[config.mk]
export PLATFORM = asap7
export DESIGN_NAME = row_prog_loader
export DESIGN_NICKNAME = d
export VERILOG_FILES = /design/src/rtl/row_prog_loader.sv
export SDC_FILE = /design/constraint.sdc
export NUM_CORES = 2
export LEC_CHECK = 0
export BUFFER_PORTS_ARGS = -buffer_cell BUFx4_ASAP7_75t_R
export CORE_MARGIN = 1.5
export CORE_UTILIZATION = 45
export CORNER = WC
export DETAILED_ROUTE_END_ITERATION = 6
export HOLD_SLACK_MARGIN = 5.0
export PLACE_DENSITY_LB_ADDON = 0.15
export SYNTH_ARGS = -nofsm -noshare
export SYNTH_HDL_FRONTEND = slang
export SYNTH_SLANG_ARGS = --single-unit
[constraint.sdc]
# times in ps, capacitances in fF
create_clock -name clk -period 675 [get_ports clk]
set_input_delay 202.5 -clock clk [delete_from_list [all_inputs] [get_ports clk]]
set_output_delay 202.5 -clock clk [all_outputs]
set_load 1 [all_outputs]
[src/rtl/row_prog_loader.sv]
// Byte-serial program loader for a four-core row: assembles an image in a shadow buffer,
// commits it atomically and then holds the cores in reset. Optional checksum: LOADER_CHECKSUM_EN.
module row_prog_loader #(
  parameter logic [7:0]  SYNC_BYTE  = 8'hA5,
  parameter int unsigned RST_CYCLES = 4,
  parameter int unsigned TIMEOUT    = 1024
) (
  input  logic        clk,
  input  logic        rst,
  input  logic        in_valid,
  input  logic [7:0]  in_data,
  output logic        in_ready,
  output logic [3:0]  pLength [0:3],
  output logic [15:0] prog [0:59],
  output logic        core_rst,
  output logic        loaded,
  output logic        frame_ok,
  output logic        frame_err
);

`ifdef LOADER_CHECKSUM_EN
  typedef enum logic [2:0] {
    S_IDLE, S_LEN, S_INSTR_HI, S_INSTR_LO, S_CSUM, S_COMMIT, S_ABORT
  } state_t;
`else
  typedef enum logic [2:0] {
    S_IDLE, S_LEN, S_INSTR_HI, S_INSTR_LO, S_COMMIT, S_ABORT
  } state_t;
`endif

  state_t      r_state;
  state_t      w_next_state;
  logic        r_in_ready;
  logic        r_frame_ok;
  logic        r_frame_err;
  logic        w_ready_next;
  logic        w_ok_next;
  logic        w_err_next;

  logic [3:0]  r_sh_len [0:3];
  logic [15:0] r_sh_prog [0:59];
  logic [1:0]  r_len_idx;
  logic [5:0]  r_word_idx;
  logic [3:0]  r_plen [0:3];
  logic [15:0] r_prog [0:59];
  logic        r_loaded;
  logic        r_core_rst;
  logic [7:0]  r_rst_cnt;
  logic [15:0] r_to_cnt;

  logic        w_accept;
  logic        w_in_frame;
  logic        w_timeout;
  logic        w_is_sync;
  logic        w_len_bad;

  assign w_accept  = in_valid && r_in_ready;
  assign w_is_sync = (in_data == SYNC_BYTE);
  assign w_len_bad = (in_data > 8'd15);
`ifdef LOADER_CHECKSUM_EN
  assign w_in_frame = (r_state == S_LEN) || (r_state == S_INSTR_HI) ||
                      (r_state == S_INSTR_LO) || (r_state == S_CSUM);
`else
  assign w_in_frame = (r_state == S_LEN) || (r_state == S_INSTR_HI) ||
                      (r_state == S_INSTR_LO);
`endif
  // An accepted byte in the timeout cycle wins over the abort.
  assign w_timeout = w_in_frame && !w_accept && (r_to_cnt == 16'(TIMEOUT - 1));

`ifdef LOADER_CHECKSUM_EN
  logic [7:0] r_csum;

  // Running 8-bit sum over length and instruction bytes; the sync byte only clears it.
  always_ff @(posedge clk or negedge rst) begin
    if (!rst) begin
      r_csum <= 8'h00;
    end else if (w_accept && (r_state == S_IDLE) && w_is_sync) begin
      r_csum <= 8'h00;
    end else if (w_accept && ((r_state == S_LEN) || (r_state == S_INSTR_HI) ||
                              (r_state == S_INSTR_LO))) begin
      r_csum <= r_csum + in_data;
    end
  end
`endif

  // State register plus the registered handshake and status pulses.
  always_ff @(posedge clk or negedge rst) begin
    if (!rst) begin
      r_state     <= S_IDLE;
      r_in_ready  <= 1'b0;
      r_frame_ok  <= 1'b0;
      r_frame_err <= 1'b0;
    end else begin
      r_state     <= w_next_state;
      r_in_ready  <= w_ready_next;
      r_frame_ok  <= w_ok_next;
      r_frame_err <= w_err_next;
    end
  end

  // Next-state logic.
  always_comb begin
    w_next_state = r_state;
    case (r_state)
      S_IDLE: begin
        if (w_accept && w_is_sync) w_next_state = S_LEN;
        else                       w_next_state = S_IDLE;
      end
      S_LEN: begin
        if (w_accept) begin
          if (w_len_bad)                w_next_state = S_ABORT;
          else if (r_len_idx == 2'd3)   w_next_state = S_INSTR_HI;
          else                          w_next_state = S_LEN;
        end else if (w_timeout) begin
          w_next_state = S_ABORT;
        end else begin
          w_next_state = S_LEN;
        end
      end
      S_INSTR_HI: begin
        if (w_accept)       w_next_state = S_INSTR_LO;
        else if (w_timeout) w_next_state = S_ABORT;
        else                w_next_state = S_INSTR_HI;
      end
      S_INSTR_LO: begin
        if (w_accept) begin
`ifdef LOADER_CHECKSUM_EN
          if (r_word_idx == 6'd59) w_next_state = S_CSUM;
`else
          if (r_word_idx == 6'd59) w_next_state = S_COMMIT;
`endif
          else                     w_next_state = S_INSTR_HI;
        end else if (w_timeout) begin
          w_next_state = S_ABORT;
        end else begin
          w_next_state = S_INSTR_LO;
        end
      end
`ifdef LOADER_CHECKSUM_EN
      S_CSUM: begin
        if (w_accept) begin
          if (in_data == r_csum) w_next_state = S_COMMIT;
          else                   w_next_state = S_ABORT;
        end else if (w_timeout) begin
          w_next_state = S_ABORT;
        end else begin
          w_next_state = S_CSUM;
        end
      end
`endif
      S_COMMIT: w_next_state = S_IDLE;
      S_ABORT:  w_next_state = S_IDLE;
      default:  w_next_state = S_IDLE;
    endcase
  end

  // Outputs decoded from the next state so they register in step with it.
  always_comb begin
    w_ready_next = 1'b0;
    w_ok_next    = 1'b0;
    w_err_next   = 1'b0;
    case (w_next_state)
      S_COMMIT: w_ok_next    = 1'b1;
      S_ABORT:  w_err_next   = 1'b1;
      default:  w_ready_next = 1'b1;
    endcase
  end

  // Shadow buffer and frame indices.
  always_ff @(posedge clk or negedge rst) begin
    if (!rst) begin
      for (int i = 0; i < 4; i++)  r_sh_len[i]  <= 4'h0;
      for (int i = 0; i < 60; i++) r_sh_prog[i] <= 16'h0000;
      r_len_idx  <= 2'd0;
      r_word_idx <= 6'd0;
    end else if (w_accept) begin
      case (r_state)
        S_IDLE: begin
          if (w_is_sync) begin
            r_len_idx  <= 2'd0;
            r_word_idx <= 6'd0;
          end
        end
        S_LEN: begin
          if (!w_len_bad) begin
            r_sh_len[r_len_idx] <= in_data[3:0];
            r_len_idx           <= r_len_idx + 2'd1;
          end
        end
        S_INSTR_HI: r_sh_prog[r_word_idx][15:8] <= in_data;
        S_INSTR_LO: begin
          r_sh_prog[r_word_idx][7:0] <= in_data;
          r_word_idx                 <= r_word_idx + 6'd1;
        end
        default: ;
      endcase
    end
  end

  // Committed image, loaded flag and core reset counter.
  always_ff @(posedge clk or negedge rst) begin
    if (!rst) begin
      for (int i = 0; i < 4; i++)  r_plen[i] <= 4'h0;
      for (int i = 0; i < 60; i++) r_prog[i] <= 16'h0000;
      r_loaded   <= 1'b0;
      r_core_rst <= 1'b1;
      r_rst_cnt  <= 8'd0;
    end else if (r_state == S_COMMIT) begin
      r_plen     <= r_sh_len;
      r_prog     <= r_sh_prog;
      r_loaded   <= 1'b1;
      r_core_rst <= 1'b1;
      r_rst_cnt  <= 8'(RST_CYCLES);
    end else if (r_rst_cnt != 8'd0) begin
      r_rst_cnt <= r_rst_cnt - 8'd1;
      if (r_rst_cnt == 8'd1) r_core_rst <= 1'b0;
    end
  end

  // Inter-byte timeout counter, active only while inside a frame.
  always_ff @(posedge clk or negedge rst) begin
    if (!rst) begin
      r_to_cnt <= 16'd0;
    end else if (w_accept || !w_in_frame) begin
      r_to_cnt <= 16'd0;
    end else begin
      r_to_cnt <= r_to_cnt + 16'd1;
    end
  end

  assign in_ready  = r_in_ready;
  assign frame_ok  = r_frame_ok;
  assign frame_err = r_frame_err;
  assign pLength   = r_plen;
  assign prog      = r_prog;
  assign core_rst  = r_core_rst;
  assign loaded    = r_loaded;

endmodule

# After elaboration in Yosys (flattened, before gate mapping)
# Index checks and enable logic that the tools add are counted.
# word_totals
input_bits,11
elab_cells,222
out_inout_bits,981
reg_bits,1992
# op_classes
mux,35
n_lt_le_gt_ge,5
reduce_logical,24
n_addsub,4
bitwise_logic,3
n_eq_ne,13
# op_table
cell,n
bitwise mux 960 bit,2
case mux 960 bit (2 select lines),1
demux 16 bit (select 6 bit),2
two-way mux 16 bit,2
two-way mux 3 bit,8
two-way mux 8 bit,3
adder 16 x 1 -> 16 bit (second input constant),1
bitwise mux 16 bit,1
equality test 16 x 10 -> 1 bit (second input constant),1
case mux 3 bit (4 select lines),1
case mux 6 bit (2 select lines),1
nonzero test 2 bit,5
equality test 3 bit (second input constant),3
demux 4 bit (select 2 bit),1
equality test 8 x 1 -> 1 bit (second input constant),1
equality test 8 bit (second input constant),1
> comparator 8 x 4 -> 1 bit (second input constant),1
nonzero test 8 bit,1
subtractor 8 x 1 -> 8 bit (second input constant),1
greater-or-equal comparator 7 bit (second input constant),1
less-than comparator 7 x 1 -> 1 bit (second input constant),1
two-way mux 1 bit,7
NOT 6 -> 7 bit,1
adder 6 x 1 -> 6 bit (second input constant),1
22 further kinds,36

# Logic depth before layout (Yosys ltp)
# logic_depth
depth_word,11
ltp_mapped,10
ltp_nobuf,5

# Worst setup path before layout
# OpenSTA, ideal clock, no wires.
# synth_path
path_type,input to register
startpoint,input in_valid
endpoint,register r_sh_prog[471] (netlist bit)
t_required_ps,640.9
slack_ps,118.9
path_stages,9
setup_ps,34.1
path_buffers,4
arrival_time_ps,522.0
path_cell_list,INVx1 > OR5x1 > BUFx6f > BUFx6f > OR3x1 > BUFx4f > BUFx6f > NAND2x1 > OA21x2
# synth_between
elab_chain_len,2
# synth_lines
item,line_no,source
start: declaration,10,"input logic in_valid,"
logical AND 1 bit,57,assign w_accept = in_valid && r_in_ready;
AND reduction 2 bit (no line),-,
end signal: indexed assignment,190,S_INSTR_HI: r_sh_prog[r_word_idx][15:8] <= in_data;
end signal: indexed assignment,192,r_sh_prog[r_word_idx][7:0] <= in_data;
end: declaration,41,logic [15:0] r_sh_prog [0:59];
# Every way passes these cells.
# A chain may end at the register's enable or synchronous reset.

# Worst setup path in the final report
# layout_path
startpoint,register r_word_idx[3]
endpoint,register r_sh_prog[548] (netlist bit)
# layout_between
elab_chain_len,7
word_cells_on_any_way,10
cone_classes,order compare: 2; mux: 6; bitwise: 1; reduce/logical: 1
# layout_lines
item,line_no,source
start: declaration,43,logic [5:0] r_word_idx;
start signal: assignment,193,r_word_idx <= r_word_idx + 6'd1;
NOT 6 -> 7 bit (implied by the code) (*),"190, 192",
greater-or-equal comparator 7 bit (implied by the code) / less-than comparator 7 x 1 -> 1 bit (equally long branches),192,
logical AND 1 bit (implied by the code),192,
two-way mux 8 bit (implied by the code),192,
demux 16 bit (select 6 bit),192,
bitwise mux 960 bit,192,
case mux 960 bit (2 select lines) (*),177,case (r_state)
# Mark *: on every way between the ends. The rest lies on a longest branch, timed or not.

==> impl_results.md <==
- WP data required: about 780 ps
- WHS: ~80 ps
- Simple-Gate Fraction of Synth Area: 0.156
- I/O Buffers: 991
- Residual DRC: 0
- Final worst slack: 50.4 ps
- Max IR drop VDD: 0.00314 V
- # setup viols final: 0
- Yosys reg bits: 1992
- WL M3: 16500 um
- Critical Setup Path Class: flip-flop to flip-flop
- Area Growth Syn to Fin: 19.5%
- I/O Pins: 992
- Mapped Cells: 7811
- Crit. End Element: flip-flop
- Setup bufs post-CTS: 0
- Worst min-delay path class: flip-flop to flip-flop
- GPL Wtd Cong: just under 0.6
- Vias/cell: ~7.4
- Core Box Area: roughly 0.0028 mm^2
- Mapped cell area: 0.00125 mm^2
- Clock power frac: 0.257
- WL M2: 12400 um
- Fmax: approximately 1600 MHz
- Dpl hpwl: 24600 um
- Detailed Route WL: 34700 um
- Largest family of logic cells by synthesized area: compound AO/OA/AOI/OAI gates
- Net load switching power: between 2000 and 3000 uW
- Violation count after the first detailed-route iteration: 2196
- Overflow after GRT: 0
- CTS tree: done
- Die Y: 55.8 um
- Max cap viols: 0
- Starting Density: 0.452
- Combinational share of power: 0.343
- Post-synth top area share: 0.602
- Worst-Margin Slew: 311 ps
- Row count: 195
- Via count: 84400
- Number of global-route vias before repair: 70200
- Worst setup SP type: flip-flop
- RSZ-0062 raised after global routing: no
- Avg Cell Area, Syn: between 0.15 and 0.2 um^2
- Clk sinks: 1992
- H-tree levels: 3
- Final TNS setup: 0 ps
- Layout Cells excl Fill: 11300
- First-pass GRT wire length: 48600 um
- Slowest stage delay, CP: about 140 ps
- Critical path fanouts, max: 14
- Routed Antenna Nets: 0
- Commonest cells after routing, fill and taps aside: DFFASRHQNx1, TIEHIx1, NAND2x1
- CP Buf/Inv Count: 3
- Xor/xnor cell area share of the yosys netlist: 0.00102
- Die Wd: roughly 56 um
- Root Buffer: BUFx16f
- Crit path top cell by count: BUFx2
- Crit path max-delay family: buffers and inverters
- Post-synth top area cell: DFFASRHQNx1
- Clock Latency Late Sink: 147 ps
- Total GRT Usage: 0.129
- N_diodes: 0
- Sequential-to-total area share from yosys stat: 0.602
- Switching share of power: 0.292
- Ys Warns: 1
- Final Hold Fails: 0
- Pre-CTS setup slack: ~24 ps
- Status: complete, no violations
- Power Internal: 6910 uW
- Resized Gates After CTS: 0
- Leakage power: around 15 uW
- Total CTS buffers: 113
- Worst path cell trace: BUFx2 > NOR2x1 > NAND2x1 > BUFx2 > OR3x1 > BUFx2 > OA21x2
- Compound-gate portion of the synthesized area: 0.162
- Critical Path AT: approximately 730 ps
- Largest net degree at the start of global routing: 83
- Final Slew Violations: 0
- Die area: 0.00311 mm^2
- Fraction of layout cells with a size suffix above 1: 0.317
- Post-synthesis cell type count: 35
- Longest Clk Path Bufs: 3
- Reg clk slew, reported paths: 22 ps
- 1st-pass router iterations: 5
- WL M4: 4910 um
- Adder-Cell Fraction of Synth Area: 0
- WL per Instance: 3.06 um
- Placed insts: 11100
- Fin crit share: 0.925
- Fin crit period: 625 ps
- # nets final: 10700
- Pwr/cell area: 6520 mW/mm^2
- Max-slew headroom: 0.0286
- Top post-synthesis cells by area: DFFASRHQNx1, OA21x2, NAND2x1
- Final Skew: 17.1 ps
- Hold buffer count at cts: 0
- Slowest CP cell: DFFASRHQNx1
- Sequential power share: 0.400
-- area by class of cell --
class                           count  area, um^2
Timing Repair Buffer             1340         134
Clock inverter                     46        4.33
Fill cell                       14100        1280
Tap cell                          587        17.1
Sequential cell                  1992         755
Tie cell                         1992        87.1
Clock buffer                      167        57.9
Multi-Input combinational cell   4214         400
Inverter                         1002        43.9
-- cell usage after synthesis --
cell type	n
AND3x1	50
OA21x2	1804
OR2x2	10
AND5x1	2
OA211x2	2
INVx3	1
AOI211x1	1
BUFx3	75
AO22x1	1
DFFASRHQNx1	1992
XOR2x2	3
AO211x2	1
INVx2	3
AND2x2	27
BUFx2	378
TIEHIx1	1
NOR3x2	1
OR3x1	81
OR5x1	7
AND2x4	1
AND4x1	7
AOI21x1	3
AO21x1	87
XNOR2x2	5
AND5x2	1
NOR3x1	1
NAND2x1	1882
OR4x1	56
OA222x2	1
BUFx4f	12
NOR2x1	97
BUFx6f	137
AO32x1	5
INVx1	998
OAI21x1	78
-- state kept, by name, indices dropped and copies added (netlist names), 2 cells and up --
name,cells
r_sh_prog,960
r_sh_len,16
r_rst_cnt,8
prog,960
r_word_idx,6
r_state,3
r_len_idx,2
pLength,16
r_to_cnt,16
-- kinds of logic (layout without fill, tap and decap cells) --
family	after synthesis	in the layout
buf+inv	1604	2555
xor+xnor	8	8
simple gates	2223	2223
other cells	1	1992
flops	1992	1992
compound gates	1983	1983
-- worst register-to-register path, stage by stage, from the launching register on --
cell and delay (ps):
DFFASRHQNx1 138, BUFx2 70, NOR2x1 36, NAND2x1 25, BUFx2 83, OR3x1 128, BUFx2 68, OA21x2 35
-- metrics by stage --
step | cell area [um^2] | total power (uW) | util
global placement | 1440 | 7310 | 0.517
global route | 1500 | 10100 | 0.540
CTS | 1500 | 9820 | 0.540
finish | 1500 | 9780 | 0.540
detailed placement | 1440 | 7330 | 0.517
floorplan | 1340 | 5710 | -
-- power groups by stage --
stage	Combinational [uW]	Clock (uW)	Sequential [uW]
finish	3350	2520	3920
global route	3510	2610	3950
CTS	3380	2520	3920
detailed placement	3360	0	3970
global placement	3350	0	3970
floorplan	1780	0	3930
-- metal layers --
metal,part of all wire,vias up,GRT usage
M7,0,-,0
M6,0.000086,0,0
M5,0.025,2,0.0194
M4,0.14,783,0.0434
M3,0.48,6441,0.254
M2,0.36,49300,0.322
M1,-,27900,-
-- worst paths after layout --
check                         startpoint              to  slack (ps)  depth (start not counted)
setup / recovery           r_word_idx[3]  r_sh_prog[548]          50                          7
hold / removal              r_rst_cnt[7]    r_rst_cnt[7]          81                          1
setup reg to reg           r_word_idx[3]  r_sh_prog[548]          50                          7
hold reg to reg             r_rst_cnt[7]    r_rst_cnt[7]          81                          1
max in group asynchronous            rst       prog[638]         308                          3
min in group asynchronous            rst  r_sh_prog[850]          92                          1
(Power assumes the default switching activity.)
